Note: the PDK is modified. The flow below ran on IHP SG13G2 with a modified .lib file, in which the cells' delays, pin capacitances and power were randomly rescaled. The results are therefore not those of the original IHP SG13G2. The other PDK files (.lef, .gds, wire RC) are unchanged.

**src/rtl/regfile_pkg.sv**
```systemverilog
// Shared constants and the write-request record for the register-file write port.
package regfile_pkg;

   localparam int REG_COUNT = 32;
   localparam int ADDR_W    = 5;
   localparam int WORD_W    = 64;
   localparam logic [ADDR_W-1:0] ZERO_REG = 5'd31;

   typedef struct packed {
      logic [ADDR_W-1:0] addr;
      logic [WORD_W-1:0] data;
   } wr_req_t;

endpackage

```
**src/rtl/regfile_write_port_decoder5_32.sv**
```systemverilog
// Combinational 5-to-32 one-hot decoder with enable, built as a 2-to-4
// group select driving four 3-to-8 stages.
module decoder5_32
   import regfile_pkg::*;
(
   input  logic                 en,
   input  logic [ADDR_W-1:0]    addr,
   output logic [REG_COUNT-1:0] onehot
);

   logic [3:0] grp;

   always_comb begin
      grp = '0;
      if (en) grp[addr[4:3]] = 1'b1;
   end

   for (genvar g = 0; g < 4; g++) begin : g_dec3_8
      assign onehot[g*8 +: 8] = grp[g] ? (8'b0000_0001 << addr[2:0]) : 8'b0;
   end

endmodule

```
**src/rtl/regfile_write_port.sv**
```systemverilog
// Write-side controller for the 32 x 64 register file: buffered WB requests
// drained as a registered one-hot write enable. Optional RF_BYPASS_EN adds a read bypass lookup.
module regfile_write_port
   import regfile_pkg::*;
#(
   parameter int DATA_W = 64,
   parameter int DEPTH  = 2
) (
   input  logic                 clk,
   input  logic                 reset,
   input  logic                 in_valid,
   output logic                 in_ready,
   input  logic                 in_regwrite,
   input  logic [ADDR_W-1:0]    in_addr,
   input  logic [DATA_W-1:0]    in_data,
   input  logic                 drain_stall,
   output logic [REG_COUNT-1:0] wr_en,
   output logic [DATA_W-1:0]    wr_data,
`ifdef RF_BYPASS_EN
   input  logic [ADDR_W-1:0]    rd_addr,
   output logic                 byp_hit,
   output logic [DATA_W-1:0]    byp_data,
`endif
   output logic [1:0]           pending
);

   localparam int PTR_W = $clog2(DEPTH);
   localparam int CNT_W = $clog2(DEPTH + 1);

   // The FIFO record carries the package word width, so the two must agree.
   if (DATA_W != WORD_W) begin : g_width_check
      $error("regfile_write_port: DATA_W must equal regfile_pkg::WORD_W");
   end

   wr_req_t              fifo_q [DEPTH];
   wr_req_t              head;
   logic [PTR_W-1:0]     wr_ptr;
   logic [PTR_W-1:0]     rd_ptr;
   logic [CNT_W-1:0]     count;
   logic                 push;
   logic                 pop;
   logic [REG_COUNT-1:0] wr_en_p0;

   assign in_ready = (count < CNT_W'(DEPTH));
   assign pending  = count[1:0];

   // Zero-register and non-RegWrite requests are consumed without occupying a slot.
   assign push = in_valid && in_ready && in_regwrite && (in_addr != ZERO_REG);
   assign pop  = (count != '0) && !drain_stall;
   assign head = fifo_q[rd_ptr];

   decoder5_32 u_dec (
      .en     (pop),
      .addr   (head.addr),
      .onehot (wr_en_p0)
   );

   always_ff @(posedge clk) begin
      if (push) fifo_q[wr_ptr] <= '{addr: in_addr, data: in_data};
   end

   // Stage p0 -> p1: pointers, occupancy and the registered write strobe.
   always_ff @(posedge clk or posedge reset) begin
      if (reset) begin
         wr_ptr  <= '0;
         rd_ptr  <= '0;
         count   <= '0;
         wr_en   <= '0;
         wr_data <= '0;
      end else begin
         if (push) wr_ptr <= wr_ptr + PTR_W'(1);
         if (pop)  rd_ptr <= rd_ptr + PTR_W'(1);
         case ({push, pop})
            2'b10:   count <= count + CNT_W'(1);
            2'b01:   count <= count - CNT_W'(1);
            default: count <= count;
         endcase
         wr_en <= wr_en_p0;
         if (pop) wr_data <= head.data;
      end
   end

`ifdef RF_BYPASS_EN
   // Later FIFO entries overwrite earlier hits, so the newest match wins over the strobe register.
   always_comb begin
      byp_hit  = 1'b0;
      byp_data = '0;
      if (rd_addr != ZERO_REG) begin
         if (wr_en[rd_addr]) begin
            byp_hit  = 1'b1;
            byp_data = wr_data;
         end
         for (int i = 0; i < DEPTH; i++) begin
            automatic logic [PTR_W-1:0] idx = rd_ptr + PTR_W'(i);
            if ((CNT_W'(i) < count) && (fifo_q[idx].addr == rd_addr)) begin
               byp_hit  = 1'b1;
               byp_data = fifo_q[idx].data;
            end
         end
      end
   end
`endif

endmodule

```
**config.mk**
```make
export PLATFORM = ihp-sg13g2
export DESIGN_NAME = regfile_write_port
export DESIGN_NICKNAME = d
export VERILOG_FILES = /design/src/rtl/regfile_pkg.sv /design/src/rtl/regfile_write_port_decoder5_32.sv /design/src/rtl/regfile_write_port.sv
export SDC_FILE = /design/constraint.sdc
export NUM_CORES = 1
export LEC_CHECK = 0
export BUFFER_PORTS_ARGS = -buffer_cell sg13g2_buf_2
export CORE_MARGIN = 25
export CORE_UTILIZATION = 50
export CTS_BUF_LIST = sg13g2_buf_16
export DETAILED_ROUTE_END_ITERATION = 10
export GPL_TIMING_DRIVEN = 0
export HOLD_SLACK_MARGIN = 0.06
export LIB_FILES = /design/modified/sg13g2_stdcell_typ_1p20V_25C.lib
export PLACE_DENSITY = 0.74
export SETUP_SLACK_MARGIN = 0.02
export SLEW_MARGIN = 25
export SYNTH_ARGS = -nofsm -noshare
export SYNTH_HDL_FRONTEND = slang
export SYNTH_SLANG_ARGS = --single-unit
```
**constraint.sdc**
```tcl
create_clock -name clk -period 1.9 [get_ports clk]
set_clock_uncertainty 0.15 [all_clocks]
set_input_delay 0 -clock clk [delete_from_list [all_inputs] [get_ports clk]]
set_output_delay 0 -clock clk [all_outputs]
set_load 0.01 [all_outputs]
```
**ihp-sg13g2_excerpts/config.mk**
```make
# Excerpt of ihp-sg13g2/config.mk
# A value set with ?= is a default, which the design's own settings replace.
export DONT_USE_CELLS += \
sg13g2_lgcp_1 \
sg13g2_sighold \
sg13g2_slgcp_1 \
sg13g2_dfrbp_2
export CORE_MARGIN ?= 17.5
export PLACE_DENSITY ?= 0.65
export MIN_ROUTING_LAYER    ?= Metal2
export MAX_ROUTING_LAYER    ?= Metal5
```
**ihp-sg13g2_excerpts/tech.lef**
```lef
# Excerpt of ihp-sg13g2/lef/sg13g2_tech.lef
LAYER Metal2
  TYPE ROUTING ;
  DIRECTION VERTICAL ;
  PITCH 0.48 ;
  WIDTH 0.20 ;
END Metal2
LAYER Metal3
  TYPE ROUTING ;
  DIRECTION HORIZONTAL ;
  PITCH 0.42 ;
  WIDTH 0.20 ;
END Metal3
LAYER Metal4
  TYPE ROUTING ;
  DIRECTION VERTICAL ;
  PITCH 0.48 ;
  WIDTH 0.20 ;
END Metal4
LAYER Metal5
  TYPE ROUTING ;
  DIRECTION HORIZONTAL ;
  PITCH 0.42 ;
  WIDTH 0.20 ;
END Metal5
# Excerpt of ihp-sg13g2/lef/sg13g2_stdcell.lef
SITE CoreSite
  CLASS CORE ;
  SIZE 0.48 BY 3.78 ;
END CoreSite
```
**ihp-sg13g2_excerpts/setRC.tcl**
```tcl
# Excerpt of ihp-sg13g2/setRC.tcl
# Resistance in kohm and capacitance in pF, per um of wire. Final timing uses extracted values instead.
set_layer_rc -layer Metal2 -resistance 2.53519E-03 -capacitance 1.69121E-04
set_layer_rc -layer Metal3 -resistance 1.54329E-03 -capacitance 1.82832E-04
set_layer_rc -layer Metal4 -resistance 6.31424E-04 -capacitance 1.66454E-04
set_layer_rc -layer Metal5 -resistance 6.84051E-04 -capacitance 8.57431E-05
set_wire_rc -signal -resistance 2.07259E-03 -capacitance 1.73072E-04
set_wire_rc -clock -resistance 2.48603E-03 -capacitance 1.44812E-04
```
**ihp-sg13g2_excerpts/modified/cells.lib**
```liberty
/* modified .lib (not the original values) */
/* An excerpt, not the whole library; the values are the modified ones that the flow read. It holds,
   for a selection of cell families, the type with the most instances after synthesis of the first
   run. It also covers part of the worst setup path after synthesis of the first run. Delay tables
   are given for some arcs of that path, cut to the rows and columns near its slews and loads. Where
   several tables fit an arc's edges, the slowest sets its delay; tables that set no delay on this
   path are left out. The other tables are samples, cut to their first index points. Other cells,
   attributes and tables are omitted. */
/* /design/modified/sg13g2_stdcell_typ_1p20V_25C.lib (modified) */
library (sg13g2_stdcell_typ_1p20V_25C) {
  delay_model : table_lookup;
  capacitive_load_unit (1,pf);
  leakage_power_unit : "1pW";
  time_unit : "1ns";
  voltage_unit : "1V";
  nom_voltage : 1.2;
  power_lut_template (POWER_7x7ds1) {
    variable_1 : input_transition_time;
    variable_2 : total_output_net_capacitance;
  }
  lu_table_template (TIMING_DELAY_7x7ds1) {
    variable_1 : input_net_transition;
    variable_2 : total_output_net_capacitance;
  }
  power_lut_template (passive_POWER_7x1ds1) {
    variable_1 : input_transition_time;
  }
  cell (sg13g2_a21oi_1) {
    area : 9.072;
    cell_leakage_power : 153.399;
    pin (Y) {
      direction : "output";
      function : "!((A1*A2)+B1)";
    }
    pin (A1) {
      direction : "input";
      capacitance : 0.00229058;
    }
    pin (A2) {
      direction : "input";
      capacitance : 0.00231761;
    }
    pin (B1) {
      direction : "input";
      capacitance : 0.0021875;
    }
  }
  cell (sg13g2_a21oi_2) {
    area : 14.5152;
    pin (Y) {
      direction : "output";
      function : "!((A1*A2)+B1)";
      timing () {
        related_pin : "B1";
        timing_sense : negative_unate;
        timing_type : combinational;
        when : "(A1 * !A2)";
        cell_rise (TIMING_DELAY_7x7ds1) {
          index_1 ("0.0186, 0.0966, 0.174");
          index_2 ("0.001, 0.0468");
          values ( \
            "0.0293454, 0.129355", \
            "0.0482196, 0.155077", \
            "0.0592533, 0.179825" \
          );
        }
      }
    }
    pin (A1) {
      direction : "input";
      capacitance : 0.00441791;
    }
    pin (A2) {
      direction : "input";
      capacitance : 0.00462101;
    }
    pin (B1) {
      direction : "input";
      capacitance : 0.00428648;
    }
  }
  cell (sg13g2_and2_1) {
    area : 9.072;
    cell_leakage_power : 242.194;
    pin (X) {
      direction : "output";
      function : "(A*B)";
      timing () {
        related_pin : "A";
        timing_sense : positive_unate;
        timing_type : combinational;
        cell_rise (TIMING_DELAY_7x7ds1) {
          index_1 ("0.0186, 0.0966, 0.174");
          index_2 ("0.001, 0.0234, 0.039");
          values ( \
            "0.0576788, 0.117521, 0.155543", \
            "0.0856839, 0.146373, 0.184329", \
            "0.104062, 0.16547, 0.203622" \
          );
        }
      }
    }
    pin (A) {
      direction : "input";
      capacitance : 0.00249171;
    }
    pin (B) {
      direction : "input";
      capacitance : 0.0024854;
    }
  }
  cell (sg13g2_buf_1) {
    area : 7.2576;
    cell_leakage_power : 273.586;
    pin (X) {
      direction : "output";
      function : "A";
    }
    pin (A) {
      direction : "input";
      capacitance : 0.00194652;
    }
  }
  cell (sg13g2_buf_16) {
    area : 45.36;
    pin (X) {
      direction : "output";
      function : "A";
      timing () {
        related_pin : "A";
        timing_sense : positive_unate;
        timing_type : combinational;
        cell_rise (TIMING_DELAY_7x7ds1) {
          index_1 ("0.0186, 0.0966");
          index_2 ("0.001, 0.3744");
          values ( \
            "0.0419772, 0.0974565", \
            "0.0702075, 0.126582" \
          );
        }
      }
    }
    pin (A) {
      direction : "input";
      capacitance : 0.0146629;
    }
  }
  cell (sg13g2_buf_8) {
    area : 23.5872;
    pin (X) {
      direction : "output";
      function : "A";
      timing () {
        related_pin : "A";
        timing_sense : positive_unate;
        timing_type : combinational;
        cell_rise (TIMING_DELAY_7x7ds1) {
          index_1 ("0.0186, 0.0966");
          index_2 ("0.001, 0.1872, 0.312");
          values ( \
            "0.0419028, 0.0965332, 0.129434", \
            "0.0702589, 0.125771, 0.15856" \
          );
        }
      }
    }
    pin (A) {
      direction : "input";
      capacitance : 0.00736657;
    }
  }
  cell (sg13g2_dfrbpq_1) {
    area : 48.9888;
    cell_leakage_power : 832.141;
    pin (Q) {
      direction : "output";
      function : "IQ";
      timing () {
        related_pin : "CLK";
        timing_sense : non_unate;
        timing_type : rising_edge;
        cell_fall (TIMING_DELAY_7x7ds1) {
          index_1 ("0.0186, 0.0966, 0.174");
          index_2 ("0.001, 0.0234");
          values ( \
            "0.115714, 0.156838", \
            "0.143921, 0.18514", \
            "0.162883, 0.20408" \
          );
        }
      }
    }
    pin (CLK) {
      direction : "input";
      capacitance : 0.00213265;
      internal_power () {
        rise_power (passive_POWER_7x1ds1) {
          index_1 ("0.0186, 0.0966");
          values ( \
            "0.012041, 0.0116199" \
          );
        }
      }
    }
    pin (D) {
      direction : "input";
      capacitance : 0.00109311;
    }
    pin (RESET_B) {
      direction : "input";
      capacitance : 0.00391673;
    }
    ff (IQ,IQN) {
      clear : "RESET_B'";
      clocked_on : "CLK";
      next_state : "D";
    }
  }
  cell (sg13g2_inv_1) {
    area : 5.4432;
    cell_leakage_power : 103.955;
    pin (Y) {
      direction : "output";
      function : "!(A)";
      timing () {
        related_pin : "A";
        timing_sense : negative_unate;
        timing_type : combinational;
        cell_rise (TIMING_DELAY_7x7ds1) {
          index_1 ("0.0186, 0.0966, 0.174");
          index_2 ("0.001, 0.0234");
          values ( \
            "0.0211816, 0.0874438", \
            "0.0410284, 0.1312", \
            "0.0509431, 0.165861" \
          );
        }
      }
    }
    pin (A) {
      direction : "input";
      capacitance : 0.00206456;
    }
  }
  cell (sg13g2_mux2_1) {
    area : 18.144;
    cell_leakage_power : 394.142;
    pin (X) {
      direction : "output";
      function : "(!S*A0)+(S*A1)";
      timing () {
        related_pin : "S";
        timing_sense : negative_unate;
        timing_type : combinational;
        when : "(A0 * !A1)";
        cell_fall (TIMING_DELAY_7x7ds1) {
          index_1 ("0.0186, 0.0966");
          index_2 ("0.001, 0.0234, 0.039");
          values ( \
            "0.124746, 0.184216, 0.21673", \
            "0.154793, 0.214197, 0.246821" \
          );
        }
      }
      internal_power () {
        related_pin : "S";
        rise_power (POWER_7x7ds1) {
          index_1 ("0.0186, 0.0966");
          index_2 ("0.001, 0.0234, 0.039");
          values ( \
            "0.00916754, 0.00955194, 0.00957972", \
            "0.00907528, 0.0094402, 0.00949918" \
          );
        }
      }
    }
    pin (A0) {
      direction : "input";
      capacitance : 0.0020298;
    }
    pin (A1) {
      direction : "input";
      capacitance : 0.00210577;
    }
    pin (S) {
      direction : "input";
      capacitance : 0.00368673;
    }
  }
  cell (sg13g2_nand2_1) {
    area : 7.2576;
    cell_leakage_power : 176.303;
    pin (Y) {
      direction : "output";
      function : "!(A*B)";
    }
    pin (A) {
      direction : "input";
      capacitance : 0.001847;
    }
    pin (B) {
      direction : "input";
      capacitance : 0.001906;
    }
  }
  cell (sg13g2_nand3b_1) {
    area : 12.7008;
    pin (Y) {
      direction : "output";
      function : "!(!A_N*B*C)";
      timing () {
        related_pin : "A_N";
        timing_sense : positive_unate;
        timing_type : combinational;
        cell_fall (TIMING_DELAY_7x7ds1) {
          index_1 ("0.0186, 0.0966");
          index_2 ("0.001, 0.0234, 0.039");
          values ( \
            "0.0715792, 0.201214, 0.288935", \
            "0.101246, 0.230899, 0.318871" \
          );
        }
      }
    }
    pin (A_N) {
      direction : "input";
      capacitance : 0.00142244;
    }
    pin (B) {
      direction : "input";
      capacitance : 0.00190278;
    }
    pin (C) {
      direction : "input";
      capacitance : 0.0019135;
    }
  }
  cell (sg13g2_nor2b_1) {
    area : 9.072;
    cell_leakage_power : 283.962;
    pin (Y) {
      direction : "output";
      function : "!(A+!B_N)";
      internal_power () {
        related_pin : "B_N";
        rise_power (POWER_7x7ds1) {
          index_1 ("0.0186, 0.0966, 0.174");
          index_2 ("0.001, 0.0234");
          values ( \
            "0.00375462, 0.00389855", \
            "0.00366889, 0.00385312", \
            "0.00364019, 0.0038094" \
          );
        }
      }
    }
    pin (A) {
      direction : "input";
      capacitance : 0.00195873;
    }
    pin (B_N) {
      direction : "input";
      capacitance : 0.00151817;
    }
  }
  cell (sg13g2_nor2b_2) {
    area : 12.7008;
    pin (Y) {
      direction : "output";
      function : "!(A+!B_N)";
      timing () {
        related_pin : "B_N";
        timing_sense : positive_unate;
        timing_type : combinational;
        cell_rise (TIMING_DELAY_7x7ds1) {
          index_1 ("0.0186, 0.0966");
          index_2 ("0.001, 0.0468");
          values ( \
            "0.0707016, 0.192584", \
            "0.104926, 0.226914" \
          );
        }
      }
    }
    pin (A) {
      direction : "input";
      capacitance : 0.00380001;
    }
    pin (B_N) {
      direction : "input";
      capacitance : 0.00179591;
    }
  }
  cell (sg13g2_o21ai_1) {
    area : 9.072;
    cell_leakage_power : 341.928;
    pin (Y) {
      direction : "output";
      function : "!((A1+A2)*B1)";
      timing () {
        related_pin : "A1";
        timing_sense : negative_unate;
        timing_type : combinational;
        cell_rise (TIMING_DELAY_7x7ds1) {
          index_1 ("0.0186, 0.0966, 0.174");
          index_2 ("0.001, 0.0234");
          values ( \
            "0.046789, 0.156539", \
            "0.0667438, 0.179222", \
            "0.0797188, 0.198635" \
          );
        }
      }
    }
    pin (A1) {
      direction : "input";
      capacitance : 0.00225894;
    }
    pin (A2) {
      direction : "input";
      capacitance : 0.0022382;
    }
    pin (B1) {
      direction : "input";
      capacitance : 0.00215045;
    }
  }
  cell (sg13g2_or2_1) {
    area : 9.072;
    cell_leakage_power : 168.896;
    pin (X) {
      direction : "output";
      function : "(A+B)";
      timing () {
        related_pin : "A";
        timing_sense : positive_unate;
        timing_type : combinational;
        cell_rise (TIMING_DELAY_7x7ds1) {
          index_1 ("0.0186, 0.0966, 0.174");
          index_2 ("0.001, 0.0234");
          values ( \
            "0.042275, 0.0917557", \
            "0.0701478, 0.120021", \
            "0.0881227, 0.138648" \
          );
        }
      }
    }
    pin (A) {
      direction : "input";
      capacitance : 0.00167875;
    }
    pin (B) {
      direction : "input";
      capacitance : 0.00156204;
    }
  }
  cell (sg13g2_tiehi) {
    area : 7.2576;
    cell_leakage_power : 123.1;
    pin (L_HI) {
      direction : "output";
      function : "1";
    }
  }
  cell (sg13g2_xnor2_1) {
    area : 14.5152;
    cell_leakage_power : 358.371;
    pin (Y) {
      direction : "output";
      function : "!(A^B)";
      timing () {
        related_pin : "A";
        timing_sense : non_unate;
        timing_type : combinational;
        cell_rise (TIMING_DELAY_7x7ds1) {
          index_1 ("0.0186, 0.0966");
          index_2 ("0.001, 0.0234");
          values ( \
            "0.0614676, 0.210649", \
            "0.0925897, 0.246999" \
          );
        }
      }
    }
    pin (A) {
      direction : "input";
      capacitance : 0.00416012;
    }
    pin (B) {
      direction : "input";
      capacitance : 0.00376535;
    }
  }
}
```
Results with the modified .lib:
### Word-level counts from Yosys, hierarchy flattened

Memories as Yosys holds them, arrays and structs flattened.
Index checks and enable logic that the tools add are counted.

| word-level totals | value |
|---|---|
| memories kept | 1 |
| bits in writable memories | 138 |
| word-level logic and storage cells | 35 |
| output and inout port bits | 99 |
| bits in registers | 100 |
| input port bits | 74 |

Memory list:

| name | depth | width | read ports | clocked after Yosys merged registers in | wr ports | line | RTL |
|---|---|---|---|---|---|---|---|
| fifo_q | 2 | 69 | 1 | 0 | 1 | regfile_write_port.sv:35 | `wr_req_t fifo_q [DEPTH];` |

| cells by class | value |
|---|---|
| add/sub/neg operators | 4 |
| magnitude comparators | 3 |
| shift operators | 1 |
| reductions and logical operators | 8 |
| multiplexer cells | 10 |
| equal/unequal tests | 3 |

Operators with widths:

| operator | number |
|---|---|
| $mux 8 | 4 |
| $shl 1x3->8 const A | 1 |
| $logic_and 1x1->1 | 5 |
| $ne 5x5->1 const B | 1 |
| $mux 4 | 1 |
| $pmux 2 s2 | 1 |
| $reduce_bool 2->1 | 2 |
| $lt 2x3->1 const B | 1 |
| $mux 1 | 3 |
| $add 1x1->1 const B | 2 |
| $add 2x1->2 const B | 1 |
| $demux 1 s2 | 1 |
| $eq 2x1->1 const B | 1 |
| $eq 2x2->1 const B | 1 |
| $ge 2x1->1 const B | 1 |
| $lt 2x2->1 const B | 1 |
| $sub 2x1->2 const B | 1 |
| $logic_not 1->1 | 1 |

### Longest topological paths before layout

Gate-level depths: netlist of the first run.
An unclocked memory read counts as a cell.

| logic depth | value |
|---|---|
| depth after elaboration | 7 |
| mapped depth | 7 |
| gate-level depth less buffers | 4 |

### Cells and area by module

Synthesis of the first run repeated with hierarchy kept, for this count alone.

| second synthesis, totals | value |
|---|---|
| cells, all modules | 748 |
| area, all modules | 17,755.7 µm² |

Modules (own cells, without submodules):

| module | sequential area each (µm²) | area an instance (µm²) | times used | cells an instance |
|---|---|---|---|---|
| regfile_write_port | 11,659.3 | 17,227.7 | 1 | 701 |
| decoder5_32 | 0.0 | 528.0 | 1 | 47 |

### Worst setup path after synthesis of the first run

No wires, ideal clock.

| timing | value |
|---|---|
| kind | reg2reg |
| from | reg count[1], in the netlist pending[1] |
| to | mem fifo_q[0][66] in the netlist's numbering |
| buffers on the path | 3 |
| clock period less this slack | 0.952 ns |
| data arrival time | 0.712 ns |
| data required time | 1.660 ns |
| library setup time | 0.090 ns |
| stages on the path, launching flop included | 8 |
| setup slack | 0.948 ns |
| cell sequence | dfrbpq_1 nand3b_1 a21oi_2 nor2b_2 buf_8 buf_16 buf_16 mux2_1 |

| between the ends | value |
|---|---|
| cells in the longest elaborated chain, start to end | 6 |

Ends and longest elaborated chain:

| element | line | RTL |
|---|---|---|
| from (decl) | regfile_write_port.sv:39 | `logic [CNT_W-1:0] count;` |
| from (signal assigned) | regfile_write_port.sv:74 | `2'b10: count <= count + CNT_W'(1);` |
| from (signal assigned) | regfile_write_port.sv:75 | `2'b01: count <= count - CNT_W'(1);` |
| from (signal assigned) | regfile_write_port.sv:76 | `default: count <= count;` |
| $lt 2x2->1 | regfile_write_port.sv:44 | `assign in_ready = (count < CNT_W'(DEPTH));` |
| $logic_and 1x1->1 (3 in series) | regfile_write_port.sv:48 | `assign push = in_valid && in_ready && in_regwrite && (in_addr != ZERO_REG);` |
| $mux 1 | regfile_write_port.sv:59 | `if (push) fifo_q[wr_ptr] <= '{addr: in_addr, data: in_data};` |
| $mux 1 (not written as such) | regfile_write_port.sv:59 |  |
| to (decl) | regfile_write_port.sv:35 |  |

Every way passes these cells.

### Worst setup path in the final report of the first run

| timing | value |
|---|---|
| from | reg count[1], in the netlist pending[1] |
| to | mem fifo_q[0][64] in the netlist's numbering |

Same word-level chain as after synthesis.

### The excerpt's cells in the synthesized netlist of the first run

Cells by type:

| cell type | number | area (µm²) |
|---|---|---|
| dfrbpq_1 | 238 | 11,659.3 |
| mux2_1 | 139 | 2,522.0 |
| nand2_1 | 72 | 522.5 |
| nor2b_1 | 70 | 635.0 |
| o21ai_1 | 67 | 607.8 |
| a21oi_1 | 64 | 580.6 |
| buf_1 | 32 | 232.2 |
| buf_8 | 8 | 188.7 |
| and2_1 | 8 | 72.6 |
| inv_1 | 6 | 32.7 |
| buf_16 | 2 | 90.7 |
| xnor2_1 | 2 | 29.0 |
| nor2b_2 | 2 | 25.4 |
| or2_1 | 2 | 18.1 |
| a21oi_2 | 1 | 14.5 |
| nand3b_1 | 1 | 12.7 |
| tiehi | 1 | 7.3 |
| types not in the excerpt (12) | 71 | 699.9 |
| all cells | 786 | 17,951.3 |

### Cell delays on the worst setup path before layout of the first run

No wires, ideal clock.

| start of the path | value |
|---|---|
| kind | reg2reg |
| clock arrival at the launching flip-flop | 0.0000 ns |

Arc by arc:

| cell type | timing arc | transitions | input slew (ns) | load (pF) | cell delay (ns) |
|---|---|---|---|---|---|
| dfrbpq_1 | CLK->Q | rise->fall | 0.0000 | 0.0190 | 0.1419 |
| nand3b_1 | A_N->Y | fall->fall | 0.0495 | 0.0042 | 0.1017 |
| a21oi_2 | B1->Y | fall->rise | 0.0589 | 0.0138 | 0.0681 |
| nor2b_2 | B_N->Y | rise->rise | 0.0642 | 0.0075 | 0.1080 |
| buf_8 | A->X | rise->rise | 0.0455 | 0.0524 | 0.0668 |
| buf_16 | A->X | rise->rise | 0.0302 | 0.0484 | 0.0532 |
| buf_16 | A->X | rise->rise | 0.0198 | 0.0372 | 0.0478 |
| mux2_1 | S->X | rise->fall | 0.0175 | 0.0011 | 0.1246 |

| end of the path | value |
|---|---|
| data arrival time | 0.7122 ns |
| data required time | 1.6597 ns |
| setup slack | 0.9476 ns |

Results with the modified .lib:
==> results of run 1 <==
[kinds of logic (layout without fill, tap and decap cells)]
group,Yosys count,in the layout,share of synthesized area [%]
AOI/OAI and AO/OA,148,148,7.72
xor gates and xnor gates,4,4,0.323
buffers and inverters,59,451,3.77
DFF,238,238,64.9
muxes,139,139,14.0
other,1,138,0.0404
and+or+nand+nor,197,197,9.15
[final cells by class]
class | instances | area, um^2
Multi-Input combinational cell | 488 | 5610
Tie cell | 138 | 1000
Timing Repair Buffer | 350 | 3900
Fill cell | 1483 | 10200
Clock buffer | 41 | 1860
Clock inverter | 1 | 7.26
Inverter | 6 | 32.7
Buffer | 53 | 644
Sequential cell | 238 | 11700
[worst paths after layout]
path | startpoint | to | slack, ps | cells past startpoint
worst max-delay path | pending[1]$_DFFE_PP0P_ | fifo_q[0][64]$_DFFE_PP_ | 140 | 10
worst min-delay path | reset | wr_data[62]$_DFFE_PP0P_ | 60 | 3
worst max register to register | pending[1]$_DFFE_PP0P_ | fifo_q[0][64]$_DFFE_PP_ | 140 | 10
worst min register to register | wr_data[15]$_DFFE_PP0P_ | wr_data[15]$_DFFE_PP0P_ | 60 | 2
max in group asynchronous | reset | wr_data[39]$_DFFE_PP0P_ | 1120 | 5
min in group clk | wr_data[15]$_DFFE_PP0P_ | wr_data[15]$_DFFE_PP0P_ | 60 | 2
[metal layers]
layer   wire (um)  global-route usage, %  vias to the layer above
Metal1          -                      -                     3814
Metal4        877                  0.271                        6
Metal2      20800                   22.0                     3307
Metal5         56                      0                        -
Metal3      16900                   14.0                      104
[power groups by stage]
stage	clock network (mW)	registers [mW]	logic [mW]
floorplan	0	11.2	2.41
global placement	0	11.2	3.63
detailed placement	0	11.2	3.91
CTS	3.47	11.2	4.31
global route	3.65	11.4	4.80
finish	3.44	11.2	4.30
[cell usage after synthesis, drive strengths merged]
cell      n  area share, %
and3      2           0.14
nand2b    2           0.10
nor2b    72            3.7
or2       2           0.10
and2      8           0.40
o21ai    67            3.4
nand3b    1          0.071
a21o      5           0.35
and4      1          0.081
tiehi     1          0.040
nor3      8           0.44
nand3     4           0.20
inv       6           0.18
mux2    139             14
nor2     25            1.0
xor2      2           0.16
a22oi    11           0.66
xnor2     2           0.16
nand2    72            2.9
buf      53            3.6
dfrbpq  238             65
a21oi    65            3.3
[sequential cells by signal, indices dropped and copies added (netlist names)]
signal and flops:
wr_en 32, pending 2, wr_data 64, rd_ptr 1, fifo_q 138, wr_ptr 1
[per-stage QoR]
stage | cell area [um^2] | utilization, %
finish | 24700 | 70.7
global route | 24700 | 70.7
CTS | 24700 | 70.7
detailed placement | 21000 | 60.0
global placement | 20500 | 58.7
floorplan | 18900 | -
[layout by cell type (no fill, tap or decap)]
cell / netlist / routed
xnor2_1: 2 / 2
nand2b_1: 2 / 2
inv_1: 6 / 6
nand3b_1: 1 / 1
dlygate4sd3_1: 0 / 115
nand2_1: 72 / 72
o21ai_1: 67 / 67
inv_2: 0 / 1
tiehi: 1 / 138
a21oi_1: 64 / 64
a21oi_2: 1 / 1
nand3_1: 4 / 4
or2_1: 2 / 2
buf_1: 32 / 95
and2_1: 8 / 8
buf_2: 5 / 177
buf_16: 2 / 43
buf_8: 8 / 8
buf_4: 6 / 6
dfrbpq_1: 238 / 238
and3_1: 2 / 2
nor2_1: 25 / 25
nor2b_2: 2 / 2
mux2_1: 139 / 139
nor2b_1: 70 / 70
nor3_2: 1 / 1
xor2_1: 2 / 2
a21o_1: 5 / 5
a22oi_1: 11 / 11
nor3_1: 7 / 7
and4_1: 1 / 1
[worst max-delay path: stages, from the launching register on]
cell and delay, ps:
dfrbpq_1 160, nand3b_1 110, dlygate4sd3_1 300, a21oi_2 80
nor2b_2 120, buf_8 80, buf_16 50, buf_1 180
buf_16 100, buf_1 170, mux2_1 180
==> run_results.csv, run 1 <==
group,metric,value,unit
clocking,clk_pin_slew_worst_paths,20,ps
global_route,antenna_found_initial,0,
floorplanning,die_h,239,um
timing,setup_tns,0,ps
clocking,cts_setup_buffers,0,
place,place_worst_setup_slack,438,ps
timing,drv_fanout,0,
global_route,grt-ovfl-total,0,
clocking,htreeDepth,3,
hold_path,min_path_type,"primary input to async pin",
synthesis,ys_seq_elements,238,
synthesis,ys_seq_area_share,64.9,%
power,p_switching,3.90,mW
timing,hold_viol_final,0,
timing,setup_viol,0,
route,first_pass_iters,4,
floorplanning,initial_core_util,51.4,%
clocking,cts_tree,"done",
place,place_inst,1158,
finish,fin_cells,1315,
power,p_total,18.9,mW
place,io_buffer_count,172,
clocking,cts.sinks,238,
timing,finalCritPeriodShare,92.9,%
global_route,grt_first_pass_wirelength,58.7,mm
clocking,cts_resized,0,
floorplanning,die_x,239,um
clocking,cts_buffers,39,
power,total_leakage_power,1800,nW
power,p_clk_share,18.2,%
place,place_congestion,0.553,
timing,rsz0062_at_grt,"no",
finish,antennaDiodeCount,0,
floorplanning,io_pins,173,
clocking,cts_root_buf,"buf_16",
timing,tightest_slew,207,ps
worst_setup_path,arrival,1700,ps
synthesis,syn-cell-area,0.0180,mm^2
timing,final_max_slew_viol_count,0,
timing,fmax,0.567,GHz
synthesis,ys_warn_count,1,
synthesis,syn_inst,786,
finish,syn2layout_area_growth,37.6,%
power,pwr-share-comb,22.7,%
floorplanning,well_tap_count,0,
worst_setup_path,cp.required,1830,ps
finish,nNetsFinal,1388,
place,hpwl,28.4,mm
timing,slew_headroom,91.8,%
worst_setup_path,cp-start-kind,"register",
power,internal-power,15.0,mW
synthesis,ys_types,29,
timing,setup_slack,136,ps
finish,final_layout_size_suffix_gt1_share,18.2,%
outcome,status,"finished clean",
worst_setup_path,critPathKind,"register to register",
route,wirelength,38.7,mm
power,seqPwrFrac,59.2,%
route,ant_nets,0,
power,p_per_area,767,mW/mm^2
route,drcViolationCount,0,
global_route,grt_util_all_layers,8.84,%
power,ir_drop,12.2,mV
floorplanning,die_area,0.0574,mm^2
floorplanning,std_cell_rows,49,
route,avgRoutedWirePerCell,29.4,um
global_route,grt_start_max_net_pins,9,
route,routed_via_density,5.50,
worst_setup_path,cp-end-kind,"register",
clocking,clk-insertion-delay-late,170,ps
flow_run,cap_violations,0,
synthesis,synth_area_per_cell,22.8,um^2
clocking,cts_hold_repair.buffers,115,
route,num_vias,7231,
floorplanning,coreArea,0.0349,mm^2
timing,whs,56.5,ps
worst_setup_path,cp_max_fo,8,
route,drt-initial-drc-count,332,
clocking,clockBufferDepth,3,
power,p_sw_share,20.6,%
global_route,grt_pass1_vias,7899,
timing,period_minus_slack,1760,ps
No activity file was read; power rests on OpenSTA's default activity.
==> inputs of run 2 (changes only) <==
Clock period 1.9 ns to 1.85 ns, I/O delays scaled along.
Results with the modified .lib:
==> run 2 against run 1 <==
  * Total power rose by 2.7%
  * Worst setup slack better by 36 ps
  * Non-clock buffer count did not move
  * Fmax rose by 5.1%
  * Clock power up 3%
  * Count of clock-buffer cells in the layout did not move
  * Critical path depth unchanged
  * Combinational power grew 3%
  * Register-to-register slack better by 40 ps
  * Critical path type unchanged
==> run_results.csv, run 2 (synthesized netlist as in run 1, its figures left out) <==
group,metric,value,unit
outcome,status,"finished clean",
finish,nNetsFinal,1388,
global_route,grt_pass1_vias,7899,
timing,rsz0062_at_grt,"no",
timing,drv_fanout,0,
worst_setup_path,r2r-start,"pending[1]$_DFFE_PP0P_",
finish,nFillCells,1482,
floorplanning,io_pins,173,
finish,antennaDiodeCount,0,
finish,fin_cells,1315,
timing,finalCritPeriodShare,90.7,%
clocking,clk-insertion-delay-late,170,ps
power,total_leakage_power,1800,nW
timing,slew_headroom,92.0,%
floorplanning,well_tap_count,0,
route,first_pass_iters,4,
clocking,htreeDepth,3,
power,p_per_area,787,mW/mm^2
place,place_inst,1158,
timing,hold_viol_final,0,
timing,setup_viol,0,
floorplanning,die_area,0.0574,mm^2
global_route,grt-ovfl-total,0,
timing,tightest_slew,200,ps
flow_run,cap_violations,0,
worst_setup_path,cp_max_fo,8,
floorplanning,die_h,239,um
timing,period_minus_slack,1680,ps
floorplanning,std_cell_rows,49,
route,dr_wl_metal4,867,um
worst_setup_path,critPathKind,"register to register",
clocking,cts.sinks,238,
worst_setup_path,cp.required,1780,ps
worst_setup_path,crit_buf_inv,6,
global_route,grt_util_all_layers,8.84,%
power,ir_drop,12.6,mV
place,hpwl,28.4,mm
clocking,clk_pin_slew_worst_paths,20,ps
clocking,cts_buffers,39,
route,wirelength,38.7,mm
worst_setup_path,cp-start-kind,"register",
worst_setup_path,crit_start,"pending[1]$_DFFE_PP0P_",
timing,fmax,0.596,GHz
finish,ff_latch_area,0.0117,mm^2
worst_setup_path,crit_top_cell,"buf_16",
route,drcViolationCount,0,
route,drt-initial-drc-count,333,
floorplanning,die_x,239,um
worst_setup_path,cpMaxStageDelayCell,"dlygate4sd3_1",
global_route,grt_first_pass_wirelength,58.7,mm
finish,multi_input_area,0.00561,mm^2
route,wl_metal2,20.8,mm
finish,mostFrequentLayoutCell,"dfrbpq_1",
clocking,cts_tree,"done",
finish,final_layout_size_suffix_gt1_share,18.3,%
finish,regMostFlops,"fifo_q",
route,routed.top_layer,"Metal5",
route,wl_metal3,16.9,mm
finish,largest_register_ffs,138,
worst_setup_path,worstPathCellList,"nand3b_1, dlygate4sd3_1, a21oi_2, nor2b_2, buf_8, buf_16, buf_2, buf_16, buf_1, mux2_1",
route,num_vias,7229,
place,io_buffer_count,172,
worst_setup_path,max_stage_delay,300,ps
worst_setup_path,r2r_cells,10,
worst_setup_path,arrival,1610,ps
finish,final_cell_mix,"dfrbpq_1 (238), buf_2 (178), mux2_1 (139)",
route,routed_via_density,5.50,
route,ant_nets,0,
clocking,cts_root_buf,"buf_16",
floorplanning,coreArea,0.0349,mm^2
hold_path,min_path_type,"primary input to async pin",
global_route,antenna_found_initial,0,
worst_setup_path,worstSetupPathDepth,10,
clocking,clockBufferDepth,3,
finish,final_util,70.7,%
route,avgRoutedWirePerCell,29.4,um
timing,final_max_slew_viol_count,0,
floorplanning,initial_core_util,51.4,%
worst_setup_path,critical_path.top_delay_family,"buffers and inverters",
worst_setup_path,cp-end-kind,"register",
finish,syn2layout_area_growth,37.6,%
global_route,grt_start_max_net_pins,9,
finish,largestRegisters,"fifo_q: 138 flops, wr_data: 64 flops, wr_en: 32 flops",
place,place_congestion,0.553,
[run 2: changes by cell type in the layout (fill, tap and decap cells not counted)]
cell and delta:
buf_2 +1, buf_1 -1
[run 2: per-stage QoR]
stage	power (mW)	hold slack, ps	TNS (ps)	cell area [um^2]	worst slack [ps]
after floorplan	13.9	-68.9	0	18900	230
after global placement	15.2	-0.477	-60060	20500	-631
after detailed placement	15.5	3.72	0	21000	388
after CTS	19.5	60.3	0	24700	123
after global routing	20.3	62.7	0	24700	100
final	19.5	56.5	0	24700	172
[run 2: what timing repair did]
item,CTS,global route
gates resized for setup,0,1
hold endpoints to repair,211,0
setup endpoints to repair,0,7
setup buffers,0,0
hold buffers,115,0
[run 2: worst register-to-register path: stages, from the launching register on]
cell and delay [ps]:
dfrbpq_1 160, nand3b_1 110, dlygate4sd3_1 300, a21oi_2 80, nor2b_2 120, buf_8 80
buf_16 50, buf_2 110, buf_16 70, buf_1 170, mux2_1 180
[run 2: cell type report]
| cell class | count | share of cell area [%] |
|---|---|---|
| clock buffers | 41 | 7.53 |
| repair buffers | 350 | 15.8 |
| tie cells | 138 | 4.05 |
| multi-input cells | 488 | 22.7 |
| clock inverters | 1 | 0.0294 |
| flip-flops and latches | 238 | 47.2 |
| inverters | 6 | 0.132 |
| plain buffers | 53 | 2.61 |
[run 2: path summary, 6_finish.rpt]
check	endpoint	slack (ps)
worst max register to register	fifo_q[0][64]$_DFFE_PP_	170
worst max-delay path	fifo_q[0][64]$_DFFE_PP_	170
min in group clk	wr_data[15]$_DFFE_PP0P_	60
worst min-delay path	wr_data[62]$_DFFE_PP0P_	60
worst min register to register	wr_data[15]$_DFFE_PP0P_	60
max in group asynchronous	wr_data[39]$_DFFE_PP0P_	1070
[run 2: routing by layer]
layer   GRT usage, %  vias up
Metal2          22.0     3307
Metal3          14.0      104
Metal5             0        -
Metal1             -     3812
Metal4         0.271        6
[run 2: power breakdown]
part / switching [mW] / internal [mW]
Sequential: 0.595 / 10.9
Combinational: 2.08 / 2.33
Clock: 1.34 / 2.20
